==> config.mk <==
export PLATFORM = asap7
export DESIGN_NAME = irq_ctrl
export DESIGN_NICKNAME = d
export VERILOG_FILES = /design/src/rtl/irq_ctrl.sv
export SDC_FILE = /design/constraint.sdc
export NUM_CORES = 1
export LEC_CHECK = 0
export ABC_CLOCK_PERIOD_IN_PS = 749
export BUFFER_PORTS_ARGS = -buffer_cell BUFx2_ASAP7_75t_R
export CAP_MARGIN = 5
export CORE_MARGIN = 1.2
export CORE_UTILIZATION = 30
export CORNER = BC
export DETAILED_ROUTE_END_ITERATION = 8
export GPL_TIMING_DRIVEN = 0
export SYNTH_ARGS = -nofsm -noshare
export SYNTH_HDL_FRONTEND = slang
export SYNTH_SLANG_ARGS = --single-unit
export TNS_END_PERCENT = 20
==> constraint.sdc <==
# times in ps, capacitances in fF
create_clock -name clk -period 749 [get_ports clk]
set_input_delay 112.35 -clock clk [delete_from_list [all_inputs] [get_ports clk]]
set_output_delay 112.35 -clock clk [all_outputs]
set_load 2 [all_outputs]
==> src/rtl/irq_ctrl.sv <==
// irq_ctrl: memory-mapped interrupt controller with a fixed-priority encoder
// and a claim / end-of-interrupt handshake.
//
// Ports
//   clk, reset       : rising-edge clock, synchronous active-high reset
//   cs, wen, addr    : bus select, write enable, 3-bit register select
//   din              : bus write data (WIDTH)
//   dout             : combinational read data for the selected register
//   irq_in           : interrupt request lines (NIRQ), synchronous to clk
//   irq              : registered interrupt request to the CPU
//   vector           : in-service line while servicing, else highest pending
//
// Register map: 0 PEND (R, W1C), 1 MASK, 2 MODE (1=edge, 0=level),
// 3 VECT (R), 4 CLAIM (W), 5 EOI (W), 6 SET (W1S), 7 STAT (R).
// VECT and STAT place fields up to bit 31, so WIDTH is expected to be >= 32.
module irq_ctrl #(
  parameter int WIDTH = 32,
  parameter int NIRQ  = 32
) (
  input  logic             clk,
  input  logic             reset,
  input  logic             cs,
  input  logic             wen,
  input  logic [2:0]       addr,
  input  logic [WIDTH-1:0] din,
  output logic [WIDTH-1:0] dout,
  input  logic [NIRQ-1:0]  irq_in,
  output logic             irq,
  output logic [4:0]       vector
);

  typedef enum logic [1:0] {
    S_IDLE    = 2'd0,
    S_ASSERT  = 2'd1,
    S_SERVICE = 2'd2
  } state_t;

  localparam logic [2:0] A_PEND  = 3'd0;
  localparam logic [2:0] A_MASK  = 3'd1;
  localparam logic [2:0] A_MODE  = 3'd2;
  localparam logic [2:0] A_VECT  = 3'd3;
  localparam logic [2:0] A_CLAIM = 3'd4;
  localparam logic [2:0] A_EOI   = 3'd5;
  localparam logic [2:0] A_SET   = 3'd6;
  localparam logic [2:0] A_STAT  = 3'd7;

  logic [NIRQ-1:0] pend_q, pend_d;
  logic [NIRQ-1:0] mask_q, mask_d;
  logic [NIRQ-1:0] mode_q, mode_d;
  logic [NIRQ-1:0] prev_q, prev_d;
  state_t          state_q, state_d;
  logic [4:0]      isr_q, isr_d;
  logic            irq_q, irq_d;

  logic            wr;
  logic [NIRQ-1:0] active;
  logic [NIRQ-1:0] rise;
  logic [NIRQ-1:0] clr;
  logic [NIRQ-1:0] setb;
  logic [NIRQ-1:0] pend_edge;
  logic [4:0]      hp_idx;
  logic            any_act;
  logic            claim;

  // din bits above NIRQ are never stored
  logic unused_din;
  assign unused_din = ^din;

  // Lowest index wins: scan high to low so the last hit is the smallest.
  always_comb begin
    active  = pend_q & mask_q;
    any_act = |active;
    hp_idx  = '0;
    for (int i = NIRQ - 1; i >= 0; i--) begin
      if (active[i]) hp_idx = 5'(i);
    end
  end

  always_comb begin
    wr    = cs & wen;
    rise  = irq_in & ~prev_q;
    claim = wr && (addr == A_CLAIM) && (state_q == S_ASSERT) && any_act;
    clr   = (wr && addr == A_PEND) ? din[NIRQ-1:0] : '0;
    if (claim) clr = clr | (NIRQ'(1) << hp_idx);
    setb  = (wr && addr == A_SET) ? din[NIRQ-1:0] : '0;
    // Sets are OR-ed in after the clear so a same-cycle edge/SET survives.
    pend_edge = (pend_q & ~clr) | rise | setb;
    // Level-mode bits simply track the sampled input.
    pend_d = (mode_q & pend_edge) | (~mode_q & irq_in);
    prev_d = irq_in;
    mask_d = (wr && addr == A_MASK) ? din[NIRQ-1:0] : mask_q;
    mode_d = (wr && addr == A_MODE) ? din[NIRQ-1:0] : mode_q;
  end

  always_comb begin
    state_d = state_q;
    isr_d   = isr_q;
    unique case (state_q)
      S_IDLE: begin
        if (any_act) state_d = S_ASSERT;
      end
      S_ASSERT: begin
        if (claim) begin
          state_d = S_SERVICE;
          isr_d   = hp_idx;
        end else if (!any_act) begin
          state_d = S_IDLE;
        end
      end
      S_SERVICE: begin
        // In-service index is only meaningful while servicing.
        if (wr && addr == A_EOI) begin
          state_d = S_IDLE;
          isr_d   = '0;
        end
      end
      default: state_d = S_IDLE;
    endcase
    irq_d = (state_d == S_ASSERT);
  end

  always_ff @(posedge clk) begin
    if (reset) begin
      pend_q  <= '0;
      mask_q  <= '0;
      mode_q  <= '1;
      prev_q  <= '0;
      state_q <= S_IDLE;
      isr_q   <= '0;
      irq_q   <= 1'b0;
    end else begin
      pend_q  <= pend_d;
      mask_q  <= mask_d;
      mode_q  <= mode_d;
      prev_q  <= prev_d;
      state_q <= state_d;
      isr_q   <= isr_d;
      irq_q   <= irq_d;
    end
  end

  assign irq    = irq_q;
  assign vector = (state_q == S_SERVICE) ? isr_q : hp_idx;

  always_comb begin
    dout = '0;
    unique case (addr)
      A_PEND: dout[NIRQ-1:0] = pend_q;
      A_MASK: dout[NIRQ-1:0] = mask_q;
      A_MODE: dout[NIRQ-1:0] = mode_q;
      A_VECT: begin
        dout[31]  = any_act || (state_q == S_SERVICE);
        dout[4:0] = vector;
      end
      A_STAT: begin
        dout[1:0]  = state_q;
        dout[12:8] = isr_q;
      end
      default: dout = '0;
    endcase
  end

endmodule

==> results.toml, run 1 <==
[status]
outcome = "finished clean"

[final_layout]
fillCellCount = 1805
final_common_cell = "BUFx2"
layout.area.seq_um2 = 39.4
nNetsFinal = 1066
most-common-layout-cells = "BUFx2, DFFHQNx1, AO21x1"
area_delta_synth_final_pct = 16.7
antenna_cells = 0
multiInputGateArea_um2 = 65.2
drive_gt1_share_pct = 46.2

[timing]
setup_viol = 0
fmax_ghz = 2.11
fin_crit_sh_pct = 63.2
slew_violations = 0
hold_viol_final = 0
worst_slack_ps = 276
grt_setup_unrepaired = "false"
whs_ps = 49.6
finalSetupTns_ps = 0
relSlewSlack_pct = 58.9
skew_ps = 7.73
worst_pin_slew_ps = 131
min_period_ps = 473

[setup_path]
path_class = "reg -> out"
critical_path_buf_inv_count = 2
worstPathMaxFanout = 10
path_depth = 9
crit_required_ps = 637
critPathTopFamily = "compound AO/OA/AOI/OAI gates"
cpMaxStageDelayCell = "AOI211x1"
r2r_cells = 9
critPathArrivalTime_ps = 361
cp_slowest_stage_delay_ps = 63
critPathLaunchType = "flip-flop"
crit_chain = "OR2x2 > OA21x2 > AO32x1 > OR3x2 > OAI21x1 > AOI211x1 > BUFx6f > AO221x1 > BUFx2"
critPathCaptureType = "primary output"

[drt]
postRouteWirelength_mm = 3.65
drtPass1Iterations = 7
routedWlPerCell_um = 3.18
viasPerCell = 8.32
vias = 9554
drcViolationCount = 0
drtAntennaViolNets = 0
drt_iter0_markers = 280

[floorplanning]
rows = 70
ios = 109
die_x_um = 21.7
die-area_um2 = 471
die_y_um = 21.7
start_util_pct = 30.8
core_um2 = 363

[placed_design]
portBuffers = 105
globalplace.congestion = 0.578
dpl.hpwl_mm = 2.67
pre_cts_slack_ps = 349

[cts]
post-cts-setup-buffers = 0
ctsHtreeMaxLevel = 4
numCtsBuffers = 17
clock_latency_ps = 67
cts.sinks = 135
postCtsResizedCells = 0
cts_tree = "built"
cts_hold_buffers = 0
clk_pin_slew_ps = 14
clk_path_buf_depth = 2
root_buffer = "BUFx4"

[global_routing]
busiest_layer = "M2"
grt_pass1_wl_mm = 5.17
overflow = 0
grt_use_m2_pct = 21.2
use_m3_pct = 18.1
use_m4_pct = 2.45
track_usage_pct = 9.06
grt_pass1_vias = 8172
grt_start_max_net_pins = 17

[logic_synthesis]
syn_area_per_cell_um2 = 0.128
ys_ff_latch = 135
yosysWarnings = 1
syn_nets = 942
ys_seq_area_share_pct = 35.2
synth_cells = 871
mappedNetlistArea_um2 = 112
synth_ff_type = "DFFHQNx1"
synthArstFlopShare_pct = 0
ys_types = 35

[job]
drv_cap = 0

[power]
ir_worst_vdd_uv = 2020
leakagePower_nw = 82.0
total_power_w = 0.000779
power_density_nw_per_um2 = 5970

[min_path]
hold_class = "reg -> reg"
hold_path_depth = 1
## layout make-up
type | count | area share, %
multi-input combinational | 611 | 50.0
sequential | 135 | 30.2
timing repair buffer | 105 | 5.86
clock buffer | 25 | 4.42
buffer | 58 | 3.34
tap | 140 | 3.13
inverter | 67 | 2.25
clock inverter | 7 | 0.860
## cell usage after synthesis (3+ instances only)
| cell | count | area (um2) |
|---|---|---|
| AO21x1 | 86 | 7.52 |
| OA33x2 | 3 | 0.437 |
| AOI21x1 | 31 | 3.62 |
| OR3x1 | 6 | 0.525 |
| OR4x1 | 17 | 1.74 |
| OR2x2 | 43 | 3.76 |
| AND2x2 | 82 | 7.17 |
| AND3x1 | 12 | 1.05 |
| OA211x2 | 70 | 8.16 |
| OA21x2 | 43 | 4.39 |
| INVx1 | 67 | 2.93 |
| OA22x2 | 11 | 1.60 |
| NOR2x1 | 16 | 1.40 |
| OAI22x1 | 37 | 5.39 |
| OAI21x1 | 11 | 1.28 |
| NAND2x1 | 59 | 5.16 |
| AND4x1 | 4 | 0.408 |
| DFFHQNx1 | 135 | 39.4 |
| AO221x1 | 37 | 5.39 |
| OR5x1 | 15 | 1.75 |
| AO222x2 | 6 | 1.05 |
| BUFx2 | 54 | 3.94 |
| OA222x2 | 5 | 0.875 |
| AO22x1 | 4 | 0.525 |
## flip-flops by register name, summed over array words and instances (netlist names)
name,count
prev_q,32
pend_q,32
state_q,2
isr_q,5
mask_q,32
mode_q,32
## cells by family (layout without fill, tap and decap cells)
family                 Yosys count  count (layout)  synth area share (%)
buffers and inverters          125             262                  6.52
and+or+nand+nor                260             260                  21.3
DFF                            135             135                  35.2
AOI/OAI and AO/OA              351             351                  37.0
## metrics by stage
stage / cells / utilization [%] / area [um2]
2_1_floorplan: 871 / - / 112
3_3_place_gp: 1116 / 34.0 / 124
3_5_place_dp: 1116 / 34.0 / 124
4_1_cts: 1148 / 35.9 / 131
5_1_grt: 1148 / 35.9 / 131
6_report: 1148 / 35.9 / 131
## layer usage
layer  up-vias  routed length (um)  part of all wire, %
M2        5295                1430                   39
M5           0                 105                  2.9
M7           -                   0                    0
M4          98                 380                   10
M6           0                   0                    0
M1        3461                   -                    -
M3         700                1740                   48
## report_power, final
part	internal (W)	switching [W]
clock network	0.000227	0.000129
logic	0.0000583	0.0000670
registers	0.000284	0.0000135
total	0.000569	0.000209
## path summary, 6_finish.rpt
path         slack [ps]          to  startpoint
max reg2reg         440  pend_q[12]  pend_q[16]
min                  50  state_q[0]  state_q[1]
min reg2reg          50  state_q[0]  state_q[1]
max                 276     dout[0]  pend_q[16]
Note: power is estimated with default switching activity, not from simulation.
==> run 2, diff against run 1 <==
ABC_AREA = 1   (was default)
ABC_CLOCK_PERIOD_IN_PS = 478   (was 749)
clock period = 478 ps   (was 749 ps; I/O delays follow)
==> results.toml, run 2 <==
[status]
outcome = "finished clean"

[cts]
numCtsBuffers = 17
cts_hold_buffers = 0
cts_tree = "built"
root_buffer = "BUFx4"
post-cts-setup-buffers = 0
clk_path_buf_depth = 2
cts.sinks = 135
clk_pin_slew_ps = 14
clock_latency_ps = 65
ctsHtreeMaxLevel = 4
postCtsResizedCells = 0

[floorplanning]
ios = 109
die-area_um2 = 484
die_y_um = 22.0
start_util_pct = 30.3
die_x_um = 22.0
rows = 72
core_um2 = 380

[logic_synthesis]
ys_top_cells_by_count = "INVx1, DFFHQNx1, AO21x1, NOR2x1, AOI21x1"
mappedNetlistArea_um2 = 115
synth_top_cell_area_share_pct = 34.2
synthTopCellsByArea = "DFFHQNx1, AO21x1, INVx1, AOI221x1, NOR2x1"
synth_cells = 971
ys_ff_latch = 135
yosysWarnings = 1
syn_area_per_cell_um2 = 0.119
ys_types = 32
yosys.area.top_type = "DFFHQNx1"
synth_ff_type = "DFFHQNx1"
synth_most_common_cell = "INVx1"
ys_seq_area_share_pct = 34.2
syn_nets = 1042
synthArstFlopShare_pct = 0

[drt]
viasPerCell = 7.38
drtPass1Iterations = 4
vias = 9241
drcViolationCount = 0
routedWlPerCell_um = 2.64
drt_iter0_markers = 178
postRouteWirelength_mm = 3.31
drtAntennaViolNets = 0

[timing]
setup_viol = 0
fmax_ghz = 2.25
relSlewSlack_pct = 75.7
min_period_ps = 444
slew_violations = 0
grt_setup_unrepaired = "false"
worst_pin_slew_ps = 77.8
fin_crit_sh_pct = 92.9
finalSetupTns_ps = 0
skew_ps = 6.00
hold_viol_final = 0
whs_ps = 19.9
worst_slack_ps = 34.1

[setup_path]
critPathLaunchType = "flip-flop"
critPathCaptureType = "primary output"
crit_required_ps = 406
critPathTopFamily = "compound AO/OA/AOI/OAI gates"
crit_chain = "INVx3 > NAND2x2 > AOI21x1 > OAI21x1 > AOI21x1 > OAI21x1 > AOI21x1 > OAI21x1 > AOI21x1 > OAI21x1 > AOI21x1 > OAI21x1 > AOI21x1 > OAI21x1 > AOI21x1 > OAI21x1 > AOI21x1 > OR3x1 > OA21x2 > OAI21x1 > BUFx2"
critical_path_buf_inv_count = 2
worstPathMaxFanout = 3
path_class = "reg -> out"
critPathArrivalTime_ps = 372
cp_slowest_stage_delay_ps = 49
cpMaxStageDelayCell = "DFFHQNx1"

[final_layout]
antenna_cells = 0
drive_gt1_share_pct = 27.0
fillCellCount = 1856
nNetsFinal = 1168
final_common_cell = "INVx1"
multiInputGateArea_um2 = 61.8
area_delta_synth_final_pct = 15.2
layout.area.seq_um2 = 39.4
most-common-layout-cells = "INVx1, BUFx2, DFFHQNx1"

[power]
leakagePower_nw = 76.8
ir_worst_vdd_uv = 2590
power_density_nw_per_um2 = 8670
total_power_w = 0.00115

[placed_design]
dpl.hpwl_mm = 2.54
globalplace.congestion = 0.584
pre_cts_slack_ps = 100
portBuffers = 107

[global_routing]
grt_pass1_wl_mm = 4.81
grt_pass1_vias = 8217
grt_start_max_net_pins = 17
track_usage_pct = 8.23
overflow = 0

[job]
drv_cap = 0

[min_path]
hold_class = "in -> reg"
-- run 2: cell count changes after synthesis, sizes merged, moves of 28 or more --
cell / delta
NOR2: +69
AO32: +28
AOI221: +32
OR2: -44
OA211: -36
AND2: -67
OAI22: -37
OAI21: +39
AO221: -29
INV: +156
AO21: +48
-- run 2: cell families after synthesis --
logic type / after synthesis / share of synthesized area, %
AOI/OAI and AO/OA: 377 / 37.1
buffers and inverters: 272 / 12.2
and+or+nand+nor: 187 / 16.6
DFF: 135 / 34.2
-- run 2: worst reg2reg max path, stage delays in order (launching register included) --
cell and delay, ps:
DFFHQNx1 45, NOR2x1 16, INVx1 13, OAI21x1 12
AOI21x1 9, OAI21x1 11, AOI21x1 9, OAI21x1 11
AOI21x1 9, OAI21x1 11, AOI21x1 10, OAI21x1 13
AOI21x1 9, OAI21x1 10, AOI21x1 9, OAI21x1 11
AOI21x1 10, OAI21x1 15, AOI21x1 21, NAND3x1 31
OAI21x1 13, AOI21x1 10
-- run 2: metal layers --
layer / vias up / global-route usage (%) / wire, um
M7: - / 0 / 0
M6: 0 / 0 / 0
M5: 0 / 2.41 / 124
M4: 94 / 2.64 / 345
M3: 588 / 15.7 / 1520
M2: 5053 / 19.4 / 1320
M1: 3506 / - / -
-- run 2: final cells by class --
type,count,share of cell area (%)
Clock inverter,8,0.505
Buffer,49,3.10
Sequential cell,135,29.7
Multi-Input combinational cell,564,46.6
Inverter,223,7.48
Timing Repair Buffer,107,5.88
Clock buffer,23,3.64
Tap cell,144,3.16
-- run 2: report_power, final --
part	internal [W]	switching, W
logic	0.0000865	0.000118
clock network	0.000292	0.000191
registers	0.000447	0.0000169
-- run 2: metrics by stage --
stage | instance area [um2] | util, % | cells
floorplan | 115 | - | 971
global placement | 127 | 33.5 | 1222
detailed placement | 127 | 33.5 | 1222
CTS | 133 | 34.9 | 1253
global route | 133 | 34.9 | 1253
finish | 133 | 34.9 | 1253
-- run 2: worst paths after layout --
kind | cells past startpoint | start | to | slack [ps]
max reg2reg | 21 | mask_q[31] | pend_q[20] | 160
max | 21 | mask_q[30] | dout[0] | 34
min | 3 | irq_in[1] | prev_q[1] | 20
min reg2reg | 2 | prev_q[0] | pend_q[0] | 39
==> run 3, diff against run 2 <==
CTS_BUF_LIST = BUFx4_ASAP7_75t_R BUFx8_ASAP7_75t_R   (was default)
==> results.toml, run 3 (synthesized netlist as in run 2, its figures left out) <==
[timing]
worst_pin_slew_ps = 77.2
fin_crit_sh_pct = 92.1
setup_viol = 0
grt_setup_unrepaired = "false"
slew_violations = 0
hold_viol_final = 0
relSlewSlack_pct = 75.9
whs_ps = 24.6
fmax_ghz = 2.27
min_period_ps = 440
finalSetupTns_ps = 0
skew_ps = 4.24

[drt]
drtAntennaViolNets = 0
vias = 9273
wirelength_m2_mm = 1.33
dr_wl_m3_mm = 1.51
route.m4.wl_um = 333
postRouteWirelength_mm = 3.30
drcViolationCount = 0
drtPass1Iterations = 4
routedWlPerCell_um = 2.64
viasPerCell = 7.40
drt_iter0_markers = 171

[global_routing]
overflow = 0
grt_pass1_vias = 8181
track_usage_pct = 8.23
grt_pass1_wl_mm = 4.80
grt_start_max_net_pins = 17

[setup_path]
worstPathMaxFanout = 3
cp_slowest_stage_delay_ps = 49
crit_chain = "INVx3 > NAND2x2 > AOI21x1 > OAI21x1 > AOI21x1 > OAI21x1 > AOI21x1 > OAI21x1 > AOI21x1 > OAI21x1 > AOI21x1 > OAI21x1 > AOI21x1 > OAI21x1 > AOI21x1 > OAI21x1 > AOI21x1 > OR3x1 > OA21x2 > OAI21x1 > BUFx2"
cpMaxStageDelayCell = "DFFHQNx1"
critPathLaunchType = "flip-flop"
path_class = "reg -> out"
critPathLaunch = "mask_q[30]"
crit_path_end = "dout[0]"
crit_required_ps = 406
critPathCaptureType = "primary output"
critPathArrivalTime_ps = 368
r2r_cells = 20
r2r-start = "mask_q[27]"
r2r_end = "pend_q[29]"
reg2reg_slack_ps = 160

[cts]
postCtsResizedCells = 0
clk_path_buf_depth = 2
root_buffer = "BUFx4"
ctsHtreeMaxLevel = 4
cts.sinks = 135
clock_latency_ps = 60
post-cts-setup-buffers = 0
numCtsBuffers = 17
cts_hold_buffers = 0
cts_tree = "built"
clk_pin_slew_ps = 15

[job]
drv_cap = 0

[power]
power_density_nw_per_um2 = 7970
combPwrFrac_pct = 19.5
power.share.sequential_pct = 44.3
intPower_w = 0.000731
leakagePower_nw = 75.3
p_sw_w = 0.000317
switching_share_pct = 30.2
clockPowerShare_pct = 36.3
ir_worst_vdd_uv = 2070

[placed_design]
dpl.hpwl_mm = 2.54
globalplace.congestion = 0.584
portBuffers = 107

[floorplanning]
core_um2 = 380
die_x_um = 22.0
die_y_um = 22.0
ios = 109
rows = 72
start_util_pct = 30.3
die-area_um2 = 484

[final_layout]
layout.area.seq_um2 = 39.4
final_common_cell = "INVx1"
area_delta_synth_final_pct = 14.2
nNetsFinal = 1168
most-common-layout-cells = "INVx1, BUFx2, DFFHQNx1"
fillCellCount = 1851
multiInputGateArea_um2 = 61.8
antenna_cells = 0
drive_gt1_share_pct = 27.0
final_util_pct = 34.6

[status]
outcome = "finished clean"

[min_path]
hold_class = "in -> reg"
==> run 3: cell type report <==
| cell class | instances | share of cell area (%) |
|---|---|---|
| multi-input cells | 564 | 47.0 |
| flip-flops and latches | 135 | 29.9 |
| inverters | 223 | 7.55 |
| repair buffers | 107 | 5.93 |
| well taps | 144 | 3.19 |
| plain buffers | 49 | 3.12 |
| clock buffers | 20 | 2.60 |
| clock inverters | 11 | 0.687 |
==> run 3: power groups by stage <==
| stage | Clock, W | Sequential (W) | Combinational [W] |
|---|---|---|---|
| floorplan | 0 | 0.000476 | 0.000150 |
| global placement | 0 | 0.000477 | 0.000203 |
| detailed placement | 0 | 0.000477 | 0.000204 |
| CTS | 0.000383 | 0.000464 | 0.000204 |
| global route | 0.000397 | 0.000465 | 0.000213 |
| finish | 0.000380 | 0.000464 | 0.000204 |
==> run 3: worst min path at each step <==
stage / startpoint / endpoint / slack [ps] / cells past startpoint
6_report: irq_in[3] / prev_q[3] / 25 / 3
5_1_grt: irq_in[22] / prev_q[22] / 22 / 3
4_1_cts: irq_in[3] / prev_q[3] / 23 / 3
3_5_place_dp: prev_q[21] / pend_q[21] / 42 / 2
3_3_place_gp: prev_q[29] / pend_q[29] / 41 / 2
2_1_floorplan: prev_q[0] / pend_q[0] / 41 / 2
==> run 3: worst max-delay path: cells and delay by family (launching register included) <==
family | cells | cell delay, ps
AND/OR/NAND/NOR | 2 | 41
AO/OA/AOI/OAI | 17 | 189
flip-flops | 1 | 49
buffers and inverters | 2 | 26
==> run 3: metrics by stage <==
step | setup WS [ps] | instance area (um2) | cells | total power (W)
6_report | 37.9 | 132 | 1253 | 0.00105
5_1_grt | 18.5 | 132 | 1253 | 0.00107
4_1_cts | 34.1 | 132 | 1253 | 0.00105
3_5_place_dp | 100 | 127 | 1222 | 0.000681
3_3_place_gp | 100 | 127 | 1222 | 0.000680
2_1_floorplan | 136 | 115 | 971 | 0.000626
==> run 3: metal layers <==
layer,up-vias,track usage [%],part of all wire [%]
M1,3506,-,-
M2,5065,19.3,40
M3,608,15.6,46
M4,94,2.72,10
M5,0,2.51,3.9
M6,0,0,0
M7,-,0,0
